--- config.mk ---
export PLATFORM = asap7
export DESIGN_NAME = apb_slave_regfile
export DESIGN_NICKNAME = d
export VERILOG_FILES = /design/src/rtl/apb_slave_regfile.sv
export SDC_FILE = /design/constraint.sdc
export NUM_CORES = 1
export LEC_CHECK = 0
export BUFFER_PORTS_ARGS = -buffer_cell BUFx2_ASAP7_75t_R
export CAP_MARGIN = 20
export CORE_AREA = 1 1 21.4 11.5
export CORNER = WC
export DETAILED_ROUTE_END_ITERATION = 12
export DIE_AREA = 0 0 22.4 12.5
export GPL_ROUTABILITY_DRIVEN = 0
export HOLD_SLACK_MARGIN = 3.0
export MAX_ROUTING_LAYER = M5
export PLACE_DENSITY = 0.78
export SYNTH_ARGS = -nofsm -noshare
export SYNTH_HDL_FRONTEND = slang
export SYNTH_SLANG_ARGS = --single-unit
--- constraint.sdc ---
# times in ps, capacitances in fF
create_clock -name PCLK -period 456 [get_ports PCLK]
set_input_delay 0 -clock PCLK [delete_from_list [all_inputs] [get_ports PCLK]]
set_output_delay 0 -clock PCLK [all_outputs]
set_load 5 [all_outputs]
--- src/rtl/apb_slave_regfile.sv ---
// APB completer with a small register file and a fixed number of wait states.
//
// state | meaning
// ------+-------------------------------------------------------------
// IDLE  | no transfer in progress; setup phase latches the request
// WAIT  | access phase, PREADY low, counting down the wait states
// DONE  | PREADY high for one cycle; a write commits at the edge after
module apb_slave_regfile #(
    parameter int ADDR_WIDTH  = 8,
    parameter int DATA_WIDTH  = 8,
    parameter int DEPTH       = 16,
    parameter int WAIT_STATES = 2
) (
    input  logic                  PCLK,
    input  logic                  PRESET,
    input  logic                  PSEL,
    input  logic                  PENABLE,
    input  logic                  PWRITE,
    input  logic [ADDR_WIDTH-1:0] PADDR,
    input  logic [DATA_WIDTH-1:0] PWDATA,
    output logic [DATA_WIDTH-1:0] PRDATA,
    output logic                  PREADY,
    output logic                  PSLVERR
);

    localparam int                IDX_W   = (DEPTH > 1) ? $clog2(DEPTH) : 1;
    localparam logic [3:0]        WS      = 4'(WAIT_STATES);
    localparam logic [ADDR_WIDTH:0] DEPTH_W = (ADDR_WIDTH + 1)'(DEPTH);

    typedef enum logic [1:0] {IDLE, WAIT, DONE} state_t;

    state_t                state_q, state_d;
    logic [3:0]            cnt_q, cnt_d;
    logic [ADDR_WIDTH-1:0] addr_q;
    logic                  write_q;
    logic [DATA_WIDTH-1:0] wdata_q;
    logic [DATA_WIDTH-1:0] regs [DEPTH];

    logic                  setup;
    logic [ADDR_WIDTH-1:0] addr_sel;
    logic                  write_sel;
    logic                  err_sel;
    logic [DATA_WIDTH-1:0] rdata_sel;
    logic                  commit;

    // Next-state and wait-counter logic.
    always_comb begin
        state_d = state_q;
        cnt_d   = cnt_q;
        setup   = PSEL && !PENABLE;
        case (state_q)
            IDLE: begin
                if (setup) begin
                    cnt_d   = WS;
                    state_d = (WS == 4'd0) ? DONE : WAIT;
                end
            end
            WAIT: begin
                if (!PSEL) begin
                    state_d = IDLE;
                end else begin
                    cnt_d = cnt_q - 4'd1;
                    if (cnt_q == 4'd1) begin
                        state_d = DONE;
                    end
                end
            end
            DONE:    state_d = IDLE;
            default: state_d = IDLE;
        endcase
    end

    // Response source: with zero wait states DONE is entered straight from
    // the setup edge, before the latched copies exist, so use the bus there.
    always_comb begin
        addr_sel  = (state_q == IDLE) ? PADDR  : addr_q;
        write_sel = (state_q == IDLE) ? PWRITE : write_q;
        err_sel   = ({1'b0, addr_sel} >= DEPTH_W);
        rdata_sel = '0;
        if (!write_sel && !err_sel) begin
            rdata_sel = regs[addr_sel[IDX_W-1:0]];
        end
        commit    = (state_q == DONE) && write_q && !PSLVERR;
    end

    // State, request latches and registered response outputs.
    always_ff @(posedge PCLK) begin
        if (PRESET) begin
            state_q <= IDLE;
            cnt_q   <= '0;
            addr_q  <= '0;
            write_q <= 1'b0;
            wdata_q <= '0;
            PREADY  <= 1'b0;
            PSLVERR <= 1'b0;
            PRDATA  <= '0;
        end else begin
            state_q <= state_d;
            cnt_q   <= cnt_d;
            if (state_q == IDLE && setup) begin
                addr_q  <= PADDR;
                write_q <= PWRITE;
                wdata_q <= PWDATA;
            end
            PREADY  <= (state_d == DONE);
            PSLVERR <= (state_d == DONE) && err_sel;
            PRDATA  <= (state_d == DONE) ? rdata_sel : '0;
        end
    end

    // Register file; a write lands at the edge that ends DONE.
    always_ff @(posedge PCLK) begin
        if (PRESET) begin
            for (int i = 0; i < DEPTH; i++) begin
                regs[i] <= '0;
            end
        end else if (commit) begin
            regs[addr_q[IDX_W-1:0]] <= wdata_q;
        end
    end

endmodule

Word level (Yosys, flattened, before mapping)

Memory sizes are Yosys's and may differ from the RTL's. A register that Yosys moved wholly into a read port is not among the register bits.
Index checks and enable logic that the tools add are counted.

Reductions and logical operators: 15
Multiplexer cells: 17
Bitwise logic cells: 2
Add/subtract/negate cells: 1
Equality and inequality tests: 6
Order comparisons: 1

Operator list:

| cell                                                                                 | count |
|---|---|
| 8-bit 2-to-1 mux                                                                     | 2 |
| 4-bit 2-to-1 mux                                                                     | 3 |
| 8-bit by 5-bit greater-or-equal comparator with 1-bit output (second input constant) | 1 |
| 4-bit one-hot mux with 2 select lines                                                | 1 |
| 8-bit OR reduction                                                                   | 1 |
| 1-bit 2-to-1 mux                                                                     | 7 |
| 1-bit logical AND                                                                    | 6 |
| 2-bit 2-to-1 mux                                                                     | 3 |
| 2-bit equality test (second input constant)                                          | 2 |
| 4-bit by 1-bit equality test with 1-bit output (second input constant)               | 1 |
| 1-bit zero test                                                                      | 4 |
| 2-bit != test (second input constant)                                                | 2 |
| 2-bit one-hot mux with 2 select lines                                                | 1 |
| 4-bit by 1-bit subtractor with 4-bit output (second input constant)                  | 1 |
| 3-bit AND reduction                                                                  | 1 |
| 3-bit OR reduction                                                                   | 1 |
| 2-bit by 1-bit equality test with 1-bit output (second input constant)               | 1 |
| 2-bit zero test                                                                      | 1 |
| 1-bit inverter                                                                       | 2 |
| 2-bit nonzero test                                                                   | 1 |

Bits in registers: 25
Memories kept: 1
Input bits: 21
Output and inout port bits: 10
RAM bits: 128

Memories:

| memory | depth | width | rd ports | clocked after Yosys merged registers in | write ports | RTL line | source |
|---|---|---|---|---|---|---|---|
| regs   | 16    | 8     | 1        | 1                                       | 16          | 37       | `logic [DATA_WIDTH-1:0] regs [DEPTH];` |

Depth between registers and ports, before layout

Gate-level depths: netlist of run 1.

Depth in word-level cells: 8
Mapped depth: 10

Least setup slack after synthesis of run 1

OpenSTA, ideal clock, no wires.

Kind: flip-flop to flip-flop
From: reg PREADY (netlist name)
To: reg PRDATA[6] (read register of regs)
Clock period less this slack: 452.3 ps
Path slack: 3.7 ps
Stages on the path, launching flop included: 9
Data required time: 426.1 ps
Arrival: 422.4 ps
Library setup time: 29.9 ps
Path buffers: 2
Path through: DFFHQNx1 NAND2x2 BUFx12f NOR2x1 OR4x2 BUFx6f OA33x2 AO21x1 AOI21x1

RTL lines:

| what          | RTL line | source |
|---|---|---|
| end, declared | 21       | `output logic [DATA_WIDTH-1:0] PRDATA,` |

Final worst setup path of run 1

From: reg state_q[0]
To: reg PRDATA[5] (read register of regs)

Cells in the longest elaborated chain, start to end: 7
Elaborated cells on any way between the ends: 16
Classes of those cells: order compare: 1; eq/ne: 2; mux: 6; bitwise: 2; reduce/logical: 5

RTL lines:

| what                                                         | RTL line   | source |
|---|---|---|
| start, declared                                              | 32         | `state_t state_q, state_d;` |
| start signal, assigned                                       | 98         | `state_q <= state_d;` |
| 2-bit zero test                                              | 51, 76, 77 |  |
| 8-bit 2-to-1 mux                                             | 76         | `addr_sel = (state_q == IDLE) ? PADDR : addr_q;` |
| 8-bit by 5-bit greater-or-equal comparator with 1-bit output | 78         | `err_sel = ({1'b0, addr_sel} >= DEPTH_W);` |
| 1-bit zero test                                              | 80         | `if (!write_sel && !err_sel) begin` |
| 1-bit logical AND                                            | 80         |  |
| 1-bit inverter (no source line)                              | --         |  |
| 3-bit OR reduction (no source line)                          | --         |  |

Parallel ways exist; a longest one is shown, timed or not.
A chain may end at the register's enable or synchronous reset.

==> results of run 1 <==
## where the power goes
group | internal [mW] | switching (mW)
Clock | 0.164 | 0.130
Sequential | 0.332 | 0.00519
Combinational | 0.0552 | 0.0564
Total | 0.551 | 0.192
## sequential cells by signal, indices dropped and copies added (netlist names)
name     flops
addr_q       8
PSLVERR      1
PREADY       1
regs       128
write_q      1
PRDATA       8
wdata_q      8
state_q      1
cnt_q        4
## per-layer routing
layer | up-vias | GRT usage, % | wire [microns]
M3 | 788 | 22.54 | 1248
M7 | - | - | 0
M6 | 0 | - | 0
M5 | 0 | 2.043 | 33
M4 | 43 | 5.891 | 501
M1 | 3239 | - | -
M2 | 4921 | 30.69 | 1061
## repair_timing
item,in CTS,in global routing
gates cloned,2,0
pin swaps,3,36
hold buffers,72,0
endpoints found under the setup margin,72,102
endpoints found under the hold margin,51,0
resized for setup,15,13
## logic make-up (layout without fill, tap and decap cells)
group / after synthesis / count (layout) / synth area share (%)
XOR/XNOR: 3 / 3 / 0.4172
AND/OR/NAND/NOR: 219 / 220 / 16.95
flip-flops: 160 / 160 / 40.46
buffers and inverters: 134 / 205 / 8.268
AO/OA/AOI/OAI: 339 / 339 / 33.91
## how the worst min path moves through the flow
stage / endpoint / slack (ps) / depth (start not counted)
after floorplan: PREADY / 30 / 2
after global placement: wdata_q[5] / 56 / 2
after detailed placement: wdata_q[4] / 56 / 2
after CTS: addr_q[1] / 3 / 5
after global routing: addr_q[1] / 6 / 5
final: addr_q[1] / 12 / 5
## critical path: stages (launching register included)
cell and delay [ps]:
DFFHQNx1 95, NAND2x2 47, BUFx6f 43, NOR2x1 30, OR4x2 96, OA33x2 76
AO21x1 39, AOI21x1 17
## synth_stat cells
| cell type | n | area (sq um) |
|---|---|---|
| OR3x1 | 133 | 11.63 |
| NAND2x1 | 31 | 2.712 |
| OA33x2 | 32 | 4.666 |
| NOR3x1 | 2 | 0.3208 |
| AO22x1 | 1 | 0.1312 |
| OR5x1 | 3 | 0.3499 |
| OAI21x1 | 128 | 14.93 |
| AND2x2 | 7 | 0.6124 |
| AND3x1 | 4 | 0.3499 |
| OR4x2 | 1 | 0.1166 |
| BUFx3 | 1 | 0.08748 |
| OA211x2 | 83 | 9.681 |
| OR2x2 | 17 | 1.487 |
| NOR2x1 | 18 | 1.575 |
| BUFx12f | 1 | 0.2624 |
| OA21x2 | 65 | 6.634 |
| AND4x1 | 1 | 0.1021 |
| XNOR2x2 | 3 | 0.4811 |
| AO221x1 | 2 | 0.2916 |
| NAND2x2 | 1 | 0.1458 |
| AO21x1 | 17 | 1.487 |
| AND2x4 | 1 | 0.1458 |
| AOI21x1 | 11 | 1.283 |
| BUFx6f | 2 | 0.2916 |
| INVx1 | 20 | 0.8748 |
| BUFx2 | 110 | 8.019 |
| DFFHQNx1 | 160 | 46.66 |
## layout make-up
class / count / area (sq um)
Fill cell: 946 / 80.07
Multi-Input combinational cell: 562 / 60.58
Sequential cell: 160 / 46.66
Timing Repair Buffer: 154 / 13.24
Clock buffer: 22 / 4.359
Tap cell: 76 / 2.216
Inverter: 20 / 0.8894
Clock inverter: 9 / 0.8602
## through the flow
step                      setup WS [ps]  hold slack [ps]
after global routing             -14.86            5.882
after detailed placement         -8.927            56.00
after CTS                        -4.004            3.287
after global placement          -0.7819            55.89
after floorplan                   3.670            30.18
final                            -13.68            12.01
==> impl_metrics.env, run 1 <==
export IMPL_design_area_sq_um=128.8
export IMPL_period_minus_slack_ps=469.7
export IMPL_area_growth_pct=11.68
export IMPL_finalNetCount=936
export IMPL_cts_root_buffer="BUFx4"
export IMPL_grt_ovfl_total=0
export IMPL_drive_gt1_share_pct=44.12
export IMPL_crit_start="state_q[0]"
export IMPL_drc=0
export IMPL_placed_area_sq_um=116.6
export IMPL_status="finished with violations"
export IMPL_rows=38
export IMPL_ys_types=27
export IMPL_cts_setup_buffers=0
export IMPL_grt_use_total_pct=16.31
export IMPL_fmax_mhz=2129
export IMPL_r2r_slack_ps=-14
export IMPL_fin_util_pct=61.66
export IMPL_wl_per_cell_microns=2.836
export IMPL_insertion_delay_ps=129
export IMPL_layout_commonest_cell="DFFHQNx1"
export IMPL_clk_path_buf_depth=2
export IMPL_finalSetupViolations=40
export IMPL_synthesis_area_sq_um=115.3
export IMPL_start_kind="flop"
export IMPL_htree_num_levels=4
export IMPL_dp_hpwl_microns=1910
export IMPL_drt_iter0_drc=404
export IMPL_stdcell_count=1003
export IMPL_grt_first_pass_wirelength_microns=4312
export IMPL_tightest_slew_ps=302.7
export IMPL_synth_warnings=1
export IMPL_cellLeakagePower_nw=1740
export IMPL_critical_path_class="reg2reg"
export IMPL_critPathRequiredTime_ps=559
export IMPL_postRouteAntennaNets=0
export IMPL_violations="setup timing"
export IMPL_route_vias_total=8991
export IMPL_ir_worst_vdd_mv=2.600
export IMPL_skew_ps=8.199
export IMPL_critPathMaxFanout=8
export IMPL_hp_class="in2reg"
export IMPL_crit_path_end_kind="flop"
export IMPL_netlist_instances=855
export IMPL_ff2ff_path_depth=7
export IMPL_core_area_sq_um=208.9
export IMPL_grt_max_degree=110
export IMPL_arrival_ps=573
export IMPL_clk_transition_reported_paths_ps=24
export IMPL_first_pass_iters=4
export IMPL_clock_sinks=160
export IMPL_dieHeight_microns=12.50
export IMPL_yosysSeqAreaShare_pct=40.46
export IMPL_die_w_microns=22.40
export IMPL_initial_utilization_pct=55.21
export IMPL_pin_count=31
export IMPL_crit_reg2reg_launch="state_q[0]"
export IMPL_place_inst=898
export IMPL_antenna_cells=0
export IMPL_mostFrequentLayoutCells="160 x DFFHQNx1, 131 x OR3x1, 128 x OAI21x1, 115 x BUFx2, 83 x OA211x2"
export IMPL_endpoint="PRDATA[5]"
export IMPL_holdCritStartpoint="PADDR[1]"
export IMPL_grt_pass1_vias=7960
export IMPL_io_buffers=30
export IMPL_p_per_area_nw_per_um2=5777
export IMPL_fin_crit_sh_pct=103.0
export IMPL_r2r_end="PRDATA[5]"
export IMPL_ys_ff_latch=160
export IMPL_synth_nets=876
export IMPL_drt_vias_per_instance=8.964
export IMPL_total_power_uw=744.0
export IMPL_rsz0062_at_grt="true"
export IMPL_finalSetupTns_ps=-260.5
export IMPL_hold_viol_final=0
export IMPL_slew_viol_final=0
export IMPL_syn_area_per_cell_sq_um=0.1349
export IMPL_max_slew_margin_rel_pct=5.412
export IMPL_numCtsBuffers=17
export IMPL_timing_final_ws_setup_ps=-13.68
export IMPL_wl_microns=2845
export IMPL_maxCapViolations=0
export IMPL_cts_tree="done"
export IMPL_dieArea_sq_um=280.0
Note: power is estimated with default switching activity, not from simulation.
==> run 2: changes to the inputs <==
--- a/config.mk
+++ b/config.mk
@@ -5,12 +5,13 @@
 export SDC_FILE = /design/constraint.sdc
 export NUM_CORES = 1
 export LEC_CHECK = 0
+export ABC_AREA = 1
 export BUFFER_PORTS_ARGS = -buffer_cell BUFx2_ASAP7_75t_R
 export CAP_MARGIN = 20
-export CORE_AREA = 1 1 21.4 11.5
+export CORE_AREA = 1 1 22.6 12.1
 export CORNER = WC
 export DETAILED_ROUTE_END_ITERATION = 12
-export DIE_AREA = 0 0 22.4 12.5
+export DIE_AREA = 0 0 23.6 13.1
 export GPL_ROUTABILITY_DRIVEN = 0
 export HOLD_SLACK_MARGIN = 3.0
 export MAX_ROUTING_LAYER = M5
==> run 2 against run 1 <==
Effect of this change:
- the run now ends clean
- core utilization decreased by 0.66 points
- via count increased by 4.5%
- non-clock buffer count decreased by 2
- cell count increased by 17%
- synthesized area increased by 12%
- clock skew increased by 1.7 ps
- fmax increased by 3.5%
- highest routed layer unchanged
==> impl_metrics.env, run 2 <==
export IMPL_p_per_area_nw_per_um2=5916
export IMPL_tightest_slew_ps=293.6
export IMPL_combPwrFrac_pct=10.5
export IMPL_postRouteAntennaNets=0
export IMPL_route_vias_total=9393
export IMPL_die_w_microns=23.60
export IMPL_drc=0
export IMPL_cp_buffers_inverters=2
export IMPL_critPathRequiredTime_ps=543
export IMPL_dp_slack_ps=-2.471
export IMPL_grt_use_total_pct=15.64
export IMPL_area_growth_pct=10.38
export IMPL_clock_sinks=160
export IMPL_p_int_uw=631.5
export IMPL_start_kind="flop"
export IMPL_finalNetCount=1103
export IMPL_netlist_instances=1016
export IMPL_yosysSeqAreaShare_pct=36.28
export IMPL_fin_crit_sh_pct=99.54
export IMPL_skew_ps=9.920
export IMPL_cellLeakagePower_nw=1930
export IMPL_ir_worst_vdd_mv=5.667
export IMPL_ys_async_sr_fraction_pct=0
export IMPL_ys_flop_type="DFFHQNx1"
export IMPL_hold_viol_final=0
export IMPL_maxCapViolations=0
export IMPL_yosysMostFrequentCell="OAI21x1"
export IMPL_grt_pass1_vias=8334
export IMPL_hp_class="in2reg"
export IMPL_initial_utilization_pct=55.27
export IMPL_wl_per_cell_microns=2.517
export IMPL_core_area_sq_um=232.7
export IMPL_first_pass_iters=4
export IMPL_slew_viol_final=0
export IMPL_max_slew_margin_rel_pct=8.246
export IMPL_largest_reg_flops=128
export IMPL_rows=40
export IMPL_clk_path_buf_depth=2
export IMPL_p_sw_share_pct=24.59
export IMPL_status="complete, no violations"
export IMPL_drt_iter0_drc=228
export IMPL_crit_top_cell="OAI21x1"
export IMPL_yosys_area_top_type="DFFHQNx1"
export IMPL_cts_tree="done"
export IMPL_synthesis_area_sq_um=128.6
export IMPL_power_switching_uw=206.5
export IMPL_ys_types=32
export IMPL_dieHeight_microns=13.10
export IMPL_timing_final_ws_setup_ps=2.095
export IMPL_numCtsBuffers=17
export IMPL_cp_slowest_stage_delay_ps=103
export IMPL_fmax_mhz=2203
export IMPL_syn_area_per_cell_sq_um=0.1266
export IMPL_critPathMaxFanout=32
export IMPL_holdWs_ps=5.206
export IMPL_io_buffers=30
export IMPL_dp_hpwl_microns=2006
export IMPL_crit_family="compound AO/OA/AOI/OAI gates"
export IMPL_grt_ovfl_total=0
export IMPL_rsz0062_at_grt="true"
export IMPL_synth_top_area_share_pct=36.28
export IMPL_clk_transition_reported_paths_ps=20
export IMPL_synth_warnings=1
export IMPL_pwr_share_clk_pct=48.8
export IMPL_dieArea_sq_um=309.2
export IMPL_mostFrequentLayoutCells="249 x OAI21x1, 160 x DFFHQNx1, 131 x OR3x1, 126 x INVx1, 111 x BUFx2"
export IMPL_grt_first_pass_wirelength_microns=4581
export IMPL_synth_area_leaders="DFFHQNx1 36%, OAI21x1 23%, OR3x1 8.9%"
export IMPL_htree_num_levels=4
export IMPL_drt_vias_per_instance=8.008
export IMPL_synth_common_cells="249 x OAI21x1, 160 x DFFHQNx1, 131 x OR3x1, 126 x INVx1, 82 x AOI21x1"
export IMPL_finalSetupTns_ps=0
export IMPL_slowest_stage="DFFHQNx1"
export IMPL_pin_count=31
export IMPL_ys_ff_latch=160
export IMPL_pwr_share_seq_pct=40.8
export IMPL_insertion_delay_ps=115
export IMPL_cts_root_buffer="BUFx8"
export IMPL_critical_path_class="reg2reg"
export IMPL_synth_nets=1037
export IMPL_cp_cell_sequence="BUFx3 > AOI21x1 > BUFx10 > OAI21x1 > AOI21x1 > OAI21x1 > NAND2x1 > OAI21x1 > NOR2x2"
export IMPL_grt_max_degree=33
export IMPL_crit_path_end_kind="flop"
export IMPL_arrival_ps=541
export IMPL_layout_commonest_cell="OAI21x1"
export IMPL_num_fill_cells=1150
export IMPL_wl_microns=2953
export IMPL_top_register="regs"
export IMPL_finalSetupViolations=0
export IMPL_period_minus_slack_ps=453.9
export IMPL_antenna_cells=0
export IMPL_drive_gt1_share_pct=23.51
run 2: cell types whose count changed after synthesis, moves of 37 or more:
cell,change
BUFx3,+37
AOI21x1,+71
INVx1,+106
OAI21x1,+121
BUFx2,-59
OA211x2,-73
run 2: routing by layer:
| metal | global-route usage [%] | routed length (microns) | vias up | part of all wire, % |
|---|---|---|---|---|
| M7 | - | 0 | - | 0 |
| M6 | - | 0 | 0 | 0 |
| M5 | 1.900 | 35 | 0 | 1.2 |
| M4 | 4.782 | 462 | 52 | 16 |
| M3 | 20.59 | 1238 | 715 | 42 |
| M2 | 31.59 | 1217 | 5101 | 41 |
| M1 | - | - | 3525 | - |
run 2: logic make-up after synthesis:
| family | after synthesis | synth area share, % |
|---|---|---|
| AOI/OAI and AO/OA | 400 | 35.35 |
| xor gates and xnor gates | 1 | 0.1247 |
| buffers and inverters | 240 | 12.22 |
| DFF | 160 | 36.28 |
| and+or+nand+nor | 215 | 16.03 |
run 2: tightest hold or removal path, stage by stage:
cell and delay (ps):
BUFx2 23, BUFx2 31, BUFx2 29, OA21x2 34, OA21x2 23
run 2: through the flow:
step	std cells	utilization (%)	total power, mW	area (sq um)
2_1_floorplan	1016	-	0.4209	128.6
3_3_place_gp	1081	55.60	0.4294	129.4
3_5_place_dp	1081	55.60	0.4303	129.4
4_1_cts	1167	60.70	0.8371	141.3
5_1_grt	1173	61.01	0.8546	142.0
6_report	1173	61.01	0.8399	142.0
run 2: worst paths after layout:
| path | startpoint | end | slack (ps) | depth (start not counted) |
|---|---|---|---|---|
| setup / recovery | PREADY | PRDATA[2] | 2 | 9 |
| hold / removal | PADDR[1] | addr_q[1] | 5 | 5 |
| setup reg to reg | PREADY | PRDATA[2] | 2 | 9 |
| hold reg to reg | regs[3][2] | regs[3][2] | 75 | 1 |
run 2: what timing repair did:
| action | CTS | global route |
|---|---|---|
| setup buffers | 0 | 6 |
| hold buffers | 56 | 0 |
| pin swaps | 0 | 1 |
| setup endpoints to repair | 22 | 120 |
| gates resized for setup | 8 | 7 |
| hold endpoints to repair | 24 | 0 |
run 2: area by class of cell:
cell class / count / area [sq um] / share of cell area [%]
repair buffers: 152 / 12.61 / 8.884
multi-input cells: 616 / 66.50 / 46.84
flip-flops and latches: 160 / 46.66 / 32.86
inverters: 135 / 6.240 / 4.396
clock buffers: 25 / 7.203 / 5.073
clock inverters: 5 / 0.4228 / 0.2978
well taps: 80 / 2.333 / 1.643
run 2: power groups by stage:
stage | clock network, mW | logic [mW] | registers, mW
4_1_cts | 0.409 | 0.0852 | 0.342
6_report | 0.410 | 0.0878 | 0.343
3_5_place_dp | 0 | 0.0783 | 0.352
2_1_floorplan | 0 | 0.0734 | 0.347
3_3_place_gp | 0 | 0.0775 | 0.352
5_1_grt | 0.421 | 0.0910 | 0.342
==> run 3: changes to the inputs <==
--- a/config.mk
+++ b/config.mk
@@ -16,6 +16,7 @@
 export HOLD_SLACK_MARGIN = 3.0
 export MAX_ROUTING_LAYER = M5
 export PLACE_DENSITY = 0.78
+export RECOVER_POWER = 50
 export SYNTH_ARGS = -nofsm -noshare
 export SYNTH_HDL_FRONTEND = slang
 export SYNTH_SLANG_ARGS = --single-unit
==> constraint.sdc (replaced) <==
# times in ps, capacitances in fF
create_clock -name PCLK -period 456 [get_ports PCLK]
set_input_delay 68.4 -clock PCLK [delete_from_list [all_inputs] [get_ports PCLK]]
set_output_delay 68.4 -clock PCLK [all_outputs]
set_load 5 [all_outputs]
==> run 3 against run 2 <==
Effect of this change:
- highest routed layer unchanged
- hold slack improved by 7.9 ps
- register-to-register slack improved by 11 ps
- fmax increased by 2.5%
- power decreased by 0.77%
- die area unchanged
- non-clock buffer count decreased by 48
- sequential power about the same
- clock skew decreased by 0.53 ps
- cell area decreased by 2.6%
- count of clock-buffer cells in the layout unchanged
- critical endpoint is now PRDATA[0]
- cell count decreased by 4.1%
==> impl_metrics.env, run 3 (synthesis results as in run 2) <==
export IMPL_status="complete, no violations"
export IMPL_postRouteAntennaNets=0
export IMPL_ir_worst_vdd_mv=5.671
export IMPL_slew_viol_final=0
export IMPL_max_slew_margin_rel_pct=10.97
export IMPL_first_pass_iters=4
export IMPL_grt_max_degree=33
export IMPL_drt_iter0_drc=221
export IMPL_p_per_area_nw_per_um2=6029
export IMPL_clk_transition_reported_paths_ps=19
export IMPL_grt_ovfl_total=0
export IMPL_numCtsBuffers=17
export IMPL_wl_microns=2880
export IMPL_crit_reg2reg_launch="PREADY"
export IMPL_dr_wl_m4_microns=453
export IMPL_start_kind="flop"
export IMPL_design_area_sq_um=138.2
export IMPL_largest_reg_flops=128
export IMPL_finalSetupViolations=0
export IMPL_fin_crit_sh_pct=97.13
export IMPL_htree_num_levels=4
export IMPL_wl_per_cell_microns=2.560
export IMPL_cts_root_buffer="BUFx8"
export IMPL_hold_viol_final=0
export IMPL_skew_ps=9.393
export IMPL_dp_hpwl_microns=2006
export IMPL_grt_pass1_vias=8074
export IMPL_ff2ff_path_depth=8
export IMPL_rows=40
export IMPL_insertion_delay_ps=115
export IMPL_io_buffers=30
export IMPL_arrival_ps=532
export IMPL_hp_class="in2reg"
export IMPL_area_growth_pct=7.482
export IMPL_maxCapViolations=0
export IMPL_finalNetCount=1055
export IMPL_dieHeight_microns=13.10
export IMPL_placed_area_sq_um=129.4
export IMPL_dp_slack_ps=-2.471
export IMPL_critPathRequiredTime_ps=545
export IMPL_rsz0062_at_grt="false"
export IMPL_tightest_slew_ps=284.9
export IMPL_holdWs_ps=13.11
export IMPL_critPathMaxFanout=8
export IMPL_layout_commonest_cell="OAI21x1"
export IMPL_timing_final_ws_setup_ps=13.09
export IMPL_antenna_cells=0
export IMPL_holdPathStages=4
export IMPL_cts_tree="done"
export IMPL_die_w_microns=23.60
export IMPL_wl_m3_microns=1171
export IMPL_crit_path_end_kind="flop"
export IMPL_holdCritStartpoint="PADDR[4]"
export IMPL_grt_first_pass_wirelength_microns=4488
export IMPL_crit_start="PREADY"
export IMPL_pin_count=31
export IMPL_dieArea_sq_um=309.2
export IMPL_place_inst=1081
export IMPL_drt_vias_per_instance=8.158
export IMPL_top_register="regs"
export IMPL_initial_utilization_pct=55.27
export IMPL_cellLeakagePower_nw=1876
export IMPL_fmax_mhz=2258
export IMPL_core_area_sq_um=232.7
export IMPL_clk_path_buf_depth=2
export IMPL_period_minus_slack_ps=442.9
export IMPL_critical_path_class="reg2reg"
export IMPL_wl_m2_microns=1222
export IMPL_route_vias_total=9178
export IMPL_stdcell_count=1125
export IMPL_drive_gt1_share_pct=19.81
export IMPL_grt_use_total_pct=15.34
export IMPL_clock_sinks=160
export IMPL_drc=0
export IMPL_mostFrequentLayoutCells="249 x OAI21x1, 160 x DFFHQNx1, 131 x OR3x1, 127 x INVx1, 82 x AOI21x1"
-- run 3: cell count changes in the layout (fill, tap and decap cells not counted), sizes merged --
cell / delta
BUF: -48
-- run 3: path summary, 6_finish.rpt --
path | slack (ps) | endpoint
setup / recovery | 13 | PRDATA[0]
hold / removal | 13 | addr_q[4]
hold reg to reg | 76 | regs[3][2]
setup reg to reg | 13 | PRDATA[0]
-- run 3: repair_timing --
action / CTS / global route
gates resized for setup: 8 / 0
endpoints found under the setup margin: 22 / 118
pin swaps: 0 / 0
hold buffers: 11 / 1
endpoints found under the hold margin: 11 / 1
setup buffers: 0 / 2
-- run 3: through the flow --
| stage | setup TNS (ps) | util (%) | power [mW] |
|---|---|---|---|
| final | 0 | 59.40 | 0.8335 |
| after global routing | 0 | 59.40 | 0.8482 |
| after CTS | -0.8600 | 59.29 | 0.8319 |
| after detailed placement | -6.317 | 55.60 | 0.4303 |
| after global placement | 0 | 55.60 | 0.4294 |
| after floorplan | 0 | - | 0.4209 |
-- run 3: layout make-up --
cell class	count	area [sq um]
fill	1165	94.46
clock buffer	25	7.203
clock inverter	5	0.4228
multi-input combinational	616	66.32
timing repair buffer	104	9.069
sequential	160	46.66
inverter	135	6.226
tap	80	2.333
-- run 3: worst max-delay path: stages, from the launching register on --
cell      delay, ps
DFFHQNx1         85
BUFx3            39
NAND2x2          20
AND2x2           32
AO21x2           60
BUFx2            71
NAND3x1          53
AOI21x1          33
NOR2x2           19
-- run 3: power breakdown --
| group | internal (mW) | total, mW | switching (mW) |
|---|---|---|---|
| clock network | 0.268 | 0.410 | 0.141 |
| registers | 0.334 | 0.342 | 0.00855 |
| logic | 0.0249 | 0.0812 | 0.0550 |
| total | 0.627 | 0.833 | 0.205 |
-- run 3: per-layer routing --
metal,track usage [%],share of wire (%),vias to the layer above
M1,-,-,3429
M2,31.64,42,4997
M4,4.620,16,47
M5,1.818,1.1,0
M6,-,0,0
M7,-,0,-
M3,19.71,41,705
